## src/rtl/multicycle_controller.sv

```systemverilog
// multicycle_controller: control FSM for the multi-cycle RV32I datapath.
// It sequences the shared ALU, the unified instruction/data memory port,
// the IR/OldPC/ALUOut/Data registers and the register file.
// Supported instructions are lw, sw, R-type, I-type ALU, beq and jal.
//
// Optional feature macro: MC_MEM_WAIT_EN. When it is defined, the input
// mem_ready is added and FETCH/MEMREAD/MEMWRITE wait for it.
//
// Ports:
//   clk, rst_n              clock (rising edge), async active-low reset
//   op, funct3, funct7b5    instruction fields from the IR
//   Zero                    ALU zero flag, sampled in BEQ
//   mem_ready               memory handshake (MC_MEM_WAIT_EN only)
//   PCWrite, AdrSrc, MemWrite, IRWrite, RegWrite   datapath enables
//   ResultSrc, ALUSrcA, ALUSrcB, ImmSrc, ALUControl datapath selects
//   illegal_op              pulse in DECODE for an unsupported opcode
//   instr_done              pulse on the last cycle of each instruction
module multicycle_controller #(
  parameter int STATE_W = 4
) (
  input  logic       clk,
  input  logic       rst_n,
  input  logic [6:0] op,
  input  logic [2:0] funct3,
  input  logic       funct7b5,
  input  logic       Zero,
`ifdef MC_MEM_WAIT_EN
  input  logic       mem_ready,
`endif
  output logic       PCWrite,
  output logic       AdrSrc,
  output logic       MemWrite,
  output logic       IRWrite,
  output logic       RegWrite,
  output logic [1:0] ResultSrc,
  output logic [1:0] ALUSrcA,
  output logic [1:0] ALUSrcB,
  output logic [2:0] ImmSrc,
  output logic [2:0] ALUControl,
  output logic       illegal_op,
  output logic       instr_done
);

  typedef enum logic [STATE_W-1:0] {
    FETCH    = STATE_W'(0),
    DECODE   = STATE_W'(1),
    MEMADR   = STATE_W'(2),
    MEMREAD  = STATE_W'(3),
    MEMWB    = STATE_W'(4),
    MEMWRITE = STATE_W'(5),
    EXECR    = STATE_W'(6),
    EXECI    = STATE_W'(7),
    ALUWB    = STATE_W'(8),
    BEQ      = STATE_W'(9),
    JAL      = STATE_W'(10)
  } state_t;

  localparam logic [6:0] OP_LW  = 7'b0000011;
  localparam logic [6:0] OP_SW  = 7'b0100011;
  localparam logic [6:0] OP_R   = 7'b0110011;
  localparam logic [6:0] OP_I   = 7'b0010011;
  localparam logic [6:0] OP_BEQ = 7'b1100011;
  localparam logic [6:0] OP_JAL = 7'b1101111;

  // Per-state (Moore) controls, registered together with the state.
  typedef struct packed {
    logic       adr_src;
    logic       mem_write;
    logic       ir_write;
    logic       reg_write;
    logic [1:0] result_src;
    logic [1:0] alu_src_a;
    logic [1:0] alu_src_b;
    logic [1:0] alu_op;
    logic       pc_update;
    logic       branch;
  } ctl_t;

  state_t state, state_nxt;
  ctl_t   ctl;
  logic   mem_ok;
  logic   op_ok;

`ifdef MC_MEM_WAIT_EN
  assign mem_ok = mem_ready;
`else
  assign mem_ok = 1'b1;
`endif

  function automatic ctl_t moore(state_t s);
    ctl_t c;
    c = '0;
    case (s)
      FETCH: begin
        c.ir_write = 1'b1; c.alu_src_b = 2'b10;
        c.result_src = 2'b10; c.pc_update = 1'b1;
      end
      DECODE:   begin c.alu_src_a = 2'b01; c.alu_src_b = 2'b01; end
      MEMADR:   begin c.alu_src_a = 2'b10; c.alu_src_b = 2'b01; end
      MEMREAD:  c.adr_src = 1'b1;
      MEMWB:    begin c.result_src = 2'b01; c.reg_write = 1'b1; end
      MEMWRITE: begin c.adr_src = 1'b1; c.mem_write = 1'b1; end
      EXECR:    begin c.alu_src_a = 2'b10; c.alu_op = 2'b10; end
      EXECI: begin
        c.alu_src_a = 2'b10; c.alu_src_b = 2'b01; c.alu_op = 2'b10;
      end
      ALUWB:    c.reg_write = 1'b1;
      BEQ:      begin c.alu_src_a = 2'b10; c.alu_op = 2'b01; c.branch = 1'b1; end
      JAL: begin
        c.alu_src_a = 2'b01; c.alu_src_b = 2'b10; c.pc_update = 1'b1;
      end
      default: c = '0;
    endcase
    return c;
  endfunction

  assign op_ok = (op == OP_LW) || (op == OP_SW) || (op == OP_R) ||
                 (op == OP_I)  || (op == OP_BEQ) || (op == OP_JAL);

  always_comb begin
    state_nxt = FETCH;
    case (state)
      FETCH:    state_nxt = mem_ok ? DECODE : FETCH;
      DECODE: begin
        case (op)
          OP_LW, OP_SW: state_nxt = MEMADR;
          OP_R:         state_nxt = EXECR;
          OP_I:         state_nxt = EXECI;
          OP_BEQ:       state_nxt = BEQ;
          OP_JAL:       state_nxt = JAL;
          default:      state_nxt = FETCH;
        endcase
      end
      MEMADR:   state_nxt = (op == OP_LW) ? MEMREAD : MEMWRITE;
      MEMREAD:  state_nxt = mem_ok ? MEMWB : MEMREAD;
      MEMWRITE: state_nxt = mem_ok ? FETCH : MEMWRITE;
      EXECR, EXECI, JAL: state_nxt = ALUWB;
      default:  state_nxt = FETCH;  // MEMWB, ALUWB, BEQ and unused codes
    endcase
  end

  // State and Moore controls share one register so the controls always
  // match the state they describe, including straight out of reset.
  always_ff @(posedge clk or negedge rst_n) begin
    if (!rst_n) begin
      state <= FETCH;
      ctl   <= moore(FETCH);
    end else begin
      state <= state_nxt;
      ctl   <= moore(state_nxt);
    end
  end

  // Only the FETCH update waits on memory; the JAL PC update does not.
  assign PCWrite   = (ctl.pc_update & ((state != FETCH) | mem_ok)) |
                     (ctl.branch & Zero);
  assign IRWrite   = ctl.ir_write & mem_ok;
  assign AdrSrc    = ctl.adr_src;
  assign MemWrite  = ctl.mem_write;
  assign RegWrite  = ctl.reg_write;
  assign ResultSrc = ctl.result_src;
  assign ALUSrcA   = ctl.alu_src_a;
  assign ALUSrcB   = ctl.alu_src_b;

  always_comb begin
    ImmSrc = 3'b000;
    case (op)
      OP_SW:   ImmSrc = 3'b001;
      OP_BEQ:  ImmSrc = 3'b010;
      OP_JAL:  ImmSrc = 3'b011;
      default: ImmSrc = 3'b000;
    endcase
  end

  always_comb begin
    ALUControl = 3'b000;
    case (ctl.alu_op)
      2'b01: ALUControl = 3'b001;
      2'b10: begin
        case (funct3)
          // op[5] separates R-type from I-type: addi never subtracts.
          3'b000:  ALUControl = (op[5] & funct7b5) ? 3'b001 : 3'b000;
          3'b010:  ALUControl = 3'b101;
          3'b110:  ALUControl = 3'b011;
          3'b111:  ALUControl = 3'b010;
          default: ALUControl = 3'b000;
        endcase
      end
      default: ALUControl = 3'b000;
    endcase
  end

  assign illegal_op = (state == DECODE) & ~op_ok;
  assign instr_done = (state == MEMWB) | (state == ALUWB) | (state == BEQ) |
                      ((state == MEMWRITE) & mem_ok) | illegal_op;

endmodule

```

## config.mk

```make
export PLATFORM = asap7
export DESIGN_NAME = multicycle_controller
export DESIGN_NICKNAME = d
export VERILOG_FILES = /design/src/rtl/multicycle_controller.sv
export SDC_FILE = /design/constraint.sdc
export NUM_CORES = 1
export LEC_CHECK = 0
export BUFFER_PORTS_ARGS = -buffer_cell BUFx2_ASAP7_75t_R
export CORE_AREA = 0.5 0.5 5.9 6.1
export CORNER = TC
export CTS_BUF_LIST = BUFx4_ASAP7_75t_R
export DETAILED_ROUTE_END_ITERATION = 12
export DIE_AREA = 0 0 6.4 6.6
export GPL_TIMING_DRIVEN = 0
export PLACE_DENSITY = 0.87
export RECOVER_POWER = 50
export SYNTH_ARGS = -nofsm -noshare
export SYNTH_HDL_FRONTEND = slang
export SYNTH_SLANG_ARGS = --single-unit
```

## constraint.sdc

```tcl
# times in ps, capacitances in fF
create_clock -name clk -period 255 [get_ports clk]
set_input_delay 25.5 -clock clk [delete_from_list [all_inputs] [get_ports clk]]
set_output_delay 25.5 -clock clk [all_outputs]
set_load 5 [all_outputs]
```

==> results of run 1 <==
-- layer usage --
| metal | part of all wire | GRT usage | up-vias |
|---|---|---|---|
| M7 | 0 | 0 | - |
| M6 | 0 | 0 | 0 |
| M3 | 0.54 | 0.174 | 71 |
| M5 | 0.034 | 0.0315 | 0 |
| M4 | 0.094 | 0.0187 | 15 |
| M1 | - | - | 431 |
| M2 | 0.32 | 0.149 | 530 |
-- metrics by stage --
stage,cells,area [um2]
finish,204,18.8
global route,204,18.8
CTS,203,18.7
detailed placement,189,17.5
global placement,189,17.5
floorplan,118,14.0
-- synth_stat cells (all sizes together) (2+ instances only) --
cell / number
BUF: 13
INV: 20
AND3: 9
NOR2: 6
AND2: 6
AND4: 6
AO21: 9
NAND2: 2
OR3: 2
OR2: 2
OA21: 2
DFFASRHQN: 15
-- critical path, stage by stage, from the launching register on --
cell	delay [ps]
DFFASRHQNx1	78
NAND2x1	23
OR3x1	25
NOR3x1	16
AO21x1	26
BUFx3	24
-- placed cells by master (no fill, tap or decap), drive strengths merged, types with 2 or more instances in the layout --
| master | count |
|---|---|
| AO21 | 9 |
| OR2 | 2 |
| OR3 | 2 |
| BUF | 58 |
| AND2 | 6 |
| AND4 | 6 |
| NAND2 | 2 |
| TIEHI | 15 |
| DFFASRHQN | 15 |
| OA21 | 2 |
| INV | 21 |
| NOR2 | 6 |
| AND3 | 9 |
-- state kept, by name, indices dropped and copies added (netlist names) --
signal and count:
state 4, ctl 3, ALUSrcA 2, ALUSrcB 2
AdrSrc 1, MemWrite 1, RegWrite 1, ResultSrc 1
-- worst paths after layout --
kind	startpoint	endpoint	slack (ps)	depth (start not counted)
min reg2reg	state[0]$_DFF_PN0_	ResultSrc[0]$_DFF_PN0_	96	3
max	state[2]$_DFF_PN0_	instr_done	-13	5
max reg2reg	state[3]$_DFF_PN0_	ALUSrcB[1]$_DFF_PN1_	-12	8
min in group asynchronous	rst_n	ALUSrcB[1]$_DFF_PN1_	13	4
min	op[4]	MemWrite$_DFF_PN0_	9	2
max in group asynchronous	rst_n	state[3]$_DFF_PN0_	188	5
-- cell families (layout without fill, tap and decap cells) --
family | after synthesis | after routing | share of synthesized area
and+or+nand+nor | 37 | 37 | 0.271
other | 2 | 16 | 0.00652
xor gates and xnor gates | 2 | 2 | 0.0239
DFF | 15 | 15 | 0.424
AOI/OAI and AO/OA | 15 | 15 | 0.122
buffers and inverters | 33 | 79 | 0.153
-- timing repair --
action | in CTS | in global routing
gates resized for setup | 3 | 4
setup buffers | 7 | 1
pin swaps | 6 | 1
setup endpoints to repair | 6 | 6
hold buffers | 4 | 0
hold endpoints to repair | 15 | 0
-- area by class of cell --
class / count / area (um2)
Fill cell: 154 / 10.0
Sequential cell: 15 / 5.69
Multi-Input combinational cell: 54 / 5.64
Timing Repair Buffer: 43 / 3.34
Tap cell: 40 / 1.17
Buffer: 12 / 1.02
Inverter: 20 / 0.919
Tie cell: 16 / 0.700
Clock buffer: 3 / 0.306
Clock inverter: 1 / 0.0583
-- power breakdown --
group / switching (mW) / internal (mW)
clock network: 0.0224 / 0.0222
registers: 0.00500 / 0.0691
logic: 0.0886 / 0.0827
total: 0.116 / 0.174
==> run_results.csv, run 1 <==
group,metric,value,unit
timing,finalClockSkew,2.17,ps
clocking,cts_num_sinks,15,
setup_path,crit_type,"reg -> out",
clocking,cts.reportedPaths.clkPinSlew,19,ps
final_layout,final_core_util,0.653,
final_layout,area_growth,40.4,%
timing,whs,8.98,ps
setup_path,critPathMaxFanout,5,
global_routing,grt_overflow_total,0,
route,postRouteAntennaNets,0,
setup_path,arrival,243,ps
route,vias,1047,
power_and_ir_drop,powerDensity,15400,nW/um2
global_routing,grt_max_degree,14,
placed_design,gp_congestion,0.478,
timing,final_hold_viol_count,0,
power_and_ir_drop,leakage,15.3,nW
synthesis,async_flop_share,1.00,
synthesis,syn_avg_cell_area,0.129,um2
clocking,numCtsBuffers,3,
status,violations,"setup timing",
timing,period_share,1.05,
route,drt-m2-wl,76,um
status,status,"finished, violations left",
route,drc,0,
placed_design,dp_hpwl,188,um
floorplan,std_cell_rows,20,
timing,setup_ws,-13.2,ps
synthesis,synth_top_cell_by_area,"DFFASRHQNx1",
power_and_ir_drop,ir_drop,9.45,mV
clocking,clk_latency,50,ps
clocking,clockBufferDepth,2,
route,viasPerCell,5.13,
floorplan,io_pins,33,
floorplan,dieArea,42.2,um2
run,maxCapViolations,0,
global_routing,grt_pass1_vias,1062,
timing,period_needed,268,ps
timing,fmax,3730,MHz
synthesis,syn_area,13.4,um2
synthesis,synthFlopType,"DFFASRHQNx1",
synthesis,synth_warnings,1,
synthesis,synth_cell_types,29,
floorplan,die_w,6.40,um
final_layout,antenna_cells,0,
route,wl_per_cell,1.15,um
timing,final_max_slew_viol_count,0,
global_routing,grt_use_total,0.0766,
clocking,cts-htree-levels,1,
timing,setup-tns-final,-54.0,ps
setup_path,end_kind,"output port",
floorplan,core_area,28.9,um2
route,first_pass_iters,2,
setup_path,startpoint_type,"flop",
power_and_ir_drop,finalPower,0.290,mW
clocking,cts-root-buf,"BUFx4",
final_layout,layout.nets,179,
synthesis,postSynthCellCount,104,
timing,worst_pin_slew,54.8,ps
placed_design,pre_cts_ws,-11.4,ps
synthesis,yosys-top-cells-area,"DFFASRHQNx1 42%, INVx1 6.2%, AO21x1 5.9%, BUFx2 5.4%, AND3x1 4.6%",
floorplan,initial_utilization,0.465,
route,routed-wl-m3,126,um
worst_hold_path,hp-class,"in -> reg",
synthesis,synth_seq_cells,15,
final_layout,drive_gt1_frac,0.494,
clocking,cts_tree,"built",
timing,slew_headroom,0.829,
setup_path,crit_required,230,ps
route,drtIter0Drc,13,
route,route.m4.wl,22,um
placed_design,port_buffers,31,
timing,final-setup-viol-count,6,
global_routing,grt_pass1_wl,424,um
synthesis,synth_seq_area_share,0.424,
synthesis,synth_top_area_share,0.424,
route,drt-total-wl,234,um
timing,grt_setup_unrepaired,"true",
floorplan,die_y,6.60,um
Power figures use the tool's default switching activity.
==> run 2, diff against run 1 <==
Settings changed: CORE_AREA 0.5 0.5 5.9 6.1 to 0.5 0.5 6.1 6.3, DIE_AREA 0 0 6.4 6.6 to 0 0 6.6 6.8, PLACE_DENSITY 0.87 to 0.83.
==> run_results.csv, run 2 (synthesis gave the netlist of run 1 again) <==
group,metric,value,unit
timing,finalClockSkew,2.75,ps
route,route.m4.wl,18,um
route,route.top_layer_used,"M5",
global_routing,grt_pass1_vias,1030,
final_layout,drive_gt1_frac,0.515,
setup_path,reg2regPathDepth,7,
timing,fmax,3780,MHz
global_routing,grt_overflow_total,0,
clocking,cts.reportedPaths.clkPinSlew,19,ps
timing,final_hold_viol_count,0,
clocking,cts_num_sinks,15,
clocking,cts-root-buf,"BUFx4",
setup_path,r2r-end,"ctl[11]$_DFF_PN1_",
worst_hold_path,hp-class,"in -> reg",
setup_path,startpoint_type,"flop",
status,status,"finished, violations left",
clocking,numCtsBuffers,3,
power_and_ir_drop,powerDensity,15000,nW/um2
worst_hold_path,hold_path_end,"ctl[3]$_DFF_PN0_",
final_layout,final_common_cell,"BUFx2",
power_and_ir_drop,leakage,15.8,nW
setup_path,cp_top_family,"flip-flops",
global_routing,grt_pass1_wl,408,um
route,viasPerCell,5.19,
power_and_ir_drop,ir_drop,9.46,mV
timing,final_max_slew_viol_count,0,
setup_path,cp_num_buf_inv,1,
final_layout,largest_register_ffs,4,
final_layout,area_growth,42.3,%
setup_path,critPathMaxFanout,3,
final_layout,most-common-layout-cells,"42 x BUFx2, 16 x INVx1, 15 x DFFASRHQNx1, 15 x TIEHIx1, 13 x BUFx3",
worst_hold_path,hp-start,"op[4]",
floorplan,initial_utilization,0.430,
route,drt-total-wl,249,um
timing,final-setup-viol-count,5,
floorplan,dieArea,44.9,um2
timing,setup-tns-final,-29.5,ps
clocking,clk_latency,50,ps
setup_path,rrSetupSlack,-8,ps
timing,period_share,1.04,
clocking,clockBufferDepth,2,
clocking,cts_tree,"built",
route,routed-wl-m3,140,um
worst_hold_path,hold_depth,2,
setup_path,worstPathCellList,"NAND2x1 > OR3x1 > NOR3x1 > AO21x1 > BUFx3",
placed_design,dp_hpwl,188,um
placed_design,gp_congestion,0.473,
final_layout,layout.nets,180,
floorplan,io_pins,33,
timing,worst_pin_slew,54.6,ps
final_layout,nFillCells,166,
placed_design,port_buffers,31,
final_layout,final_core_util,0.611,
final_layout,antenna_cells,0,
route,drc,0,
route,first_pass_iters,2,
route,drt-m2-wl,78,um
timing,grt_setup_unrepaired,"true",
floorplan,die_w,6.60,um
final_layout,top_register,"state",
timing,slew_headroom,0.829,
route,wl_per_cell,1.20,um
setup_path,cpPeakStageDelay,73,ps
setup_path,crit_type,"reg -> out",
route,postRouteAntennaNets,0,
global_routing,grt_max_degree,14,
status,violations,"setup timing",
floorplan,std_cell_rows,21,
floorplan,die_y,6.80,um
route,drtIter0Drc,10,
setup_path,r2r_start,"state[2]$_DFF_PN0_",
timing,whs,5.46,ps
timing,setup_ws,-9.29,ps
floorplan,core_area,31.2,um2
global_routing,grt_use_total,0.0732,
timing,period_needed,264,ps
setup_path,crit_required,230,ps
run,maxCapViolations,0,
clocking,cts-htree-levels,1,
final_layout,reg_top3,"state x4, ctl x3",
setup_path,end_kind,"output port",
route,vias,1074,
setup_path,arrival,239,ps
setup_path,slowest_stage,"DFFASRHQNx1",
## run 2: cell count changes in the layout (fill, tap and decap cells not counted)
cell    previous run  this run
INVx1             17        16
AO21x2             0         1
BUFx2             43        42
BUFx3              9        13
AO21x1             9         8
AND2x4             0         1
BUFx6f             3         1
AND3x4             1         2
AND3x1             7         6
AND2x2             6         5
INVx2              4         5
## run 2: per-stage QoR
step / setup WS, ps / power (mW) / instance area (um2) / std cells
after global placement: -6.37 / 0.225 / 17.5 / 191
after CTS: -7.25 / 0.285 / 19.0 / 206
after floorplan: 3.32 / 0.192 / 14.0 / 118
after detailed placement: -9.43 / 0.228 / 17.5 / 191
after global routing: -12.6 / 0.295 / 19.1 / 207
final: -9.29 / 0.287 / 19.1 / 207
## run 2: metal layers
| metal | vias up | global-route usage |
|---|---|---|
| M1 | 433 | - |
| M2 | 554 | 0.133 |
| M3 | 65 | 0.174 |
| M4 | 22 | 0.0105 |
| M5 | 0 | 0.0363 |
| M6 | 0 | 0 |
| M7 | - | 0 |
## run 2: layout make-up
| type | count | area (um2) | share of cell area |
|---|---|---|---|
| plain buffers | 9 | 0.729 | 0.0382 |
| clock buffers | 3 | 0.306 | 0.0160 |
| clock inverters | 1 | 0.0583 | 0.00306 |
| inverters | 20 | 0.933 | 0.0489 |
| multi-input cells | 54 | 5.83 | 0.306 |
| flip-flops and latches | 15 | 5.69 | 0.298 |
| well taps | 42 | 1.22 | 0.0642 |
| tie cells | 16 | 0.700 | 0.0367 |
| repair buffers | 47 | 3.62 | 0.189 |
## run 2: what timing repair did
action	4_1_cts	5_1_grt
setup endpoints to repair	6	5
setup buffers	10	2
gates resized for setup	7	1
pin swaps	10	5
hold endpoints to repair	15	0
hold buffers	4	0
## run 2: worst reg2reg max path, stage delays in order, from the launching register on
cell and delay (ps):
DFFASRHQNx1 73, BUFx3 31, AND3x4 27, AND2x4 19, OA21x2 18, OR3x1 39, NOR2x1 18, AND2x2 22
## run 2: worst max path at each step
stage,startpoint,to,depth (start not counted),slack [ps]
global route,state[2]$_DFF_PN0_,instr_done,5,-13
detailed placement,state[0]$_DFF_PN0_,ALUSrcA[1]$_DFF_PN0_,7,-9
CTS,state[2]$_DFF_PN0_,instr_done,5,-7
global placement,state[0]$_DFF_PN0_,ALUSrcA[1]$_DFF_PN0_,7,-6
finish,state[2]$_DFF_PN0_,instr_done,5,-9
floorplan,state[0]$_DFF_PN0_,ALUSrcA[1]$_DFF_PN0_,7,3
## run 2: where the power goes
group	switching, mW	internal (mW)
combinational	0.0888	0.0786
clock	0.0222	0.0222
sequential	0.00589	0.0691
total	0.117	0.170
==> run 3, diff against run 2 <==
Settings changed: SETUP_SLACK_MARGIN from default to 10.0.
==> run_results.csv, run 3 (synthesis gave the netlist of run 1 again) <==
group,metric,value,unit
final_layout,top_register,"state",
final_layout,nFillCells,169,
clocking,clk_latency,50,ps
floorplan,die_w,6.60,um
status,violations,"setup timing",
final_layout,drive_gt1_frac,0.494,
setup_path,setup.worst_path.end,"ALUSrcA[1]$_DFF_PN0_",
setup_path,critPathMaxFanout,4,
timing,whs,5.10,ps
power_and_ir_drop,powerDensity,15000,nW/um2
final_layout,area_growth,42.4,%
timing,fmax,3790,MHz
route,postRouteAntennaNets,0,
final_layout,most-common-layout-cells,"40 x BUFx2, 18 x INVx1, 15 x DFFASRHQNx1, 15 x TIEHIx1, 12 x BUFx3",
route,wl_per_cell,1.20,um
clocking,cts_num_sinks,15,
floorplan,dieArea,44.9,um2
placed_design,placedCellCount,191,
timing,final-setup-viol-count,5,
placed_design,gp_congestion,0.473,
setup_path,crit_required,289,ps
worst_hold_path,hp-class,"in -> reg",
power_and_ir_drop,pwr-share-seq,0.264,
route,drt-total-wl,248,um
floorplan,initial_utilization,0.430,
timing,slew_headroom,0.829,
global_routing,grt_overflow_total,0,
final_layout,reg_top3,"state x4, ctl x3",
power_and_ir_drop,leakage,15.9,nW
global_routing,grt_pass1_wl,404,um
setup_path,end_kind,"flop",
final_layout,largest_register_ffs,4,
setup_path,crit_start,"state[0]$_DFF_PN0_",
status,status,"finished, violations left",
floorplan,io_pins,33,
power_and_ir_drop,p_switching,0.115,mW
timing,grt_setup_unrepaired,"true",
clocking,numCtsBuffers,3,
clocking,clockBufferDepth,2,
timing,worst_pin_slew,54.7,ps
route,first_pass_iters,2,
floorplan,core_area,31.2,um2
final_layout,final_common_cell,"BUFx2",
final_layout,fin_cells,206,
setup_path,startpoint_type,"flop",
final_layout,layout.nets,179,
final_layout,ff_latch_area,5.69,um2
timing,period_needed,264,ps
global_routing,grt_use_total,0.0724,
power_and_ir_drop,p_int,0.171,mW
timing,setup_ws,-9.12,ps
setup_path,arrival,298,ps
timing,final_max_slew_viol_count,0,
power_and_ir_drop,swShare,0.402,
global_routing,grt_pass1_vias,1004,
timing,setup-tns-final,-34.3,ps
route,drtIter0Drc,6,
route,viasPerCell,5.10,
setup_path,r2r-end,"ALUSrcA[1]$_DFF_PN0_",
final_layout,final_cell_area,19.1,um2
power_and_ir_drop,clkPwrFrac,0.156,
route,drc,0,
setup_path,rrSetupSlack,-9,ps
timing,period_share,1.04,
timing,final_hold_viol_count,0,
power_and_ir_drop,combPwrFrac,0.580,
run,maxCapViolations,0,
setup_path,reg2regPathDepth,7,
final_layout,antenna_cells,0,
clocking,cts-root-buf,"BUFx4",
setup_path,crit_type,"reg -> reg",
floorplan,die_y,6.80,um
timing,finalClockSkew,2.58,ps
floorplan,std_cell_rows,21,
placed_design,place_area,17.5,um2
route,vias,1050,
setup_path,r2r_start,"state[0]$_DFF_PN0_",
clocking,cts_tree,"built",
power_and_ir_drop,ir_drop,7.74,mV
clocking,cts.reportedPaths.clkPinSlew,19,ps
final_layout,multi_input_area,5.82,um2
global_routing,grt_max_degree,14,
placed_design,port_buffers,31,
clocking,cts-htree-levels,1,
placed_design,dp_hpwl,187,um
[run 3: final cells by class]
class	count	share of cell area
Clock inverter	1	0.00305
Timing Repair Buffer	43	0.173
Tie cell	16	0.0366
Sequential cell	15	0.298
Buffer	12	0.0580
Multi-Input combinational cell	54	0.305
Inverter	20	0.0473
Tap cell	42	0.0641
Clock buffer	3	0.0160
[run 3: what timing repair did]
item | CTS | global route
pin swaps | 2 | 5
setup buffers | 7 | 1
endpoints found under the setup margin | 6 | 8
hold buffers | 4 | 0
gates resized for setup | 5 | 2
endpoints found under the hold margin | 15 | 0
[run 3: critical path, cell delays in order, from the launching register on]
cell and delay [ps]:
DFFASRHQNx1 73, INVx1 24, AND4x2 43, AND2x2 22, AO21x1 20, BUFx6f 18
AND3x4 25, AO211x2 22
[run 3: how the worst min path moves through the flow]
stage                     start                   end  slack (ps)  cells after the start
final                     op[4]      ctl[3]$_DFF_PN0_           5                      2
after global routing      op[4]      ctl[3]$_DFF_PN0_           6                      2
after CTS                 op[4]      ctl[3]$_DFF_PN0_           6                      2
after detailed placement  rst_n    RegWrite$_DFF_PN0_          34                      1
after global placement    rst_n    state[3]$_DFF_PN0_          34                      1
after floorplan           rst_n  ALUSrcB[1]$_DFF_PN1_          -1                      0
[run 3: routing by layer]
layer	wire length, um	track usage
M2	77	0.125
M6	0	0
M5	13	0.0353
M3	138	0.173
M7	0	0
M4	18	0.0181
[run 3: power by group through the flow]
stage	Sequential, mW	Clock [mW]	Combinational, mW
after floorplan	0.0762	0	0.116
after global placement	0.0770	0	0.149
after detailed placement	0.0771	0	0.149
after CTS	0.0756	0.0448	0.165
after global routing	0.0763	0.0465	0.171
final	0.0756	0.0447	0.166
[run 3: per-stage QoR]
step,util,total power [mW],setup WS (ps)
floorplan,-,0.192,6.48
global placement,0.561,0.226,-3.10
detailed placement,0.561,0.227,-4.71
CTS,0.606,0.286,-7.65
global route,0.612,0.294,-15.9
finish,0.612,0.286,-9.12
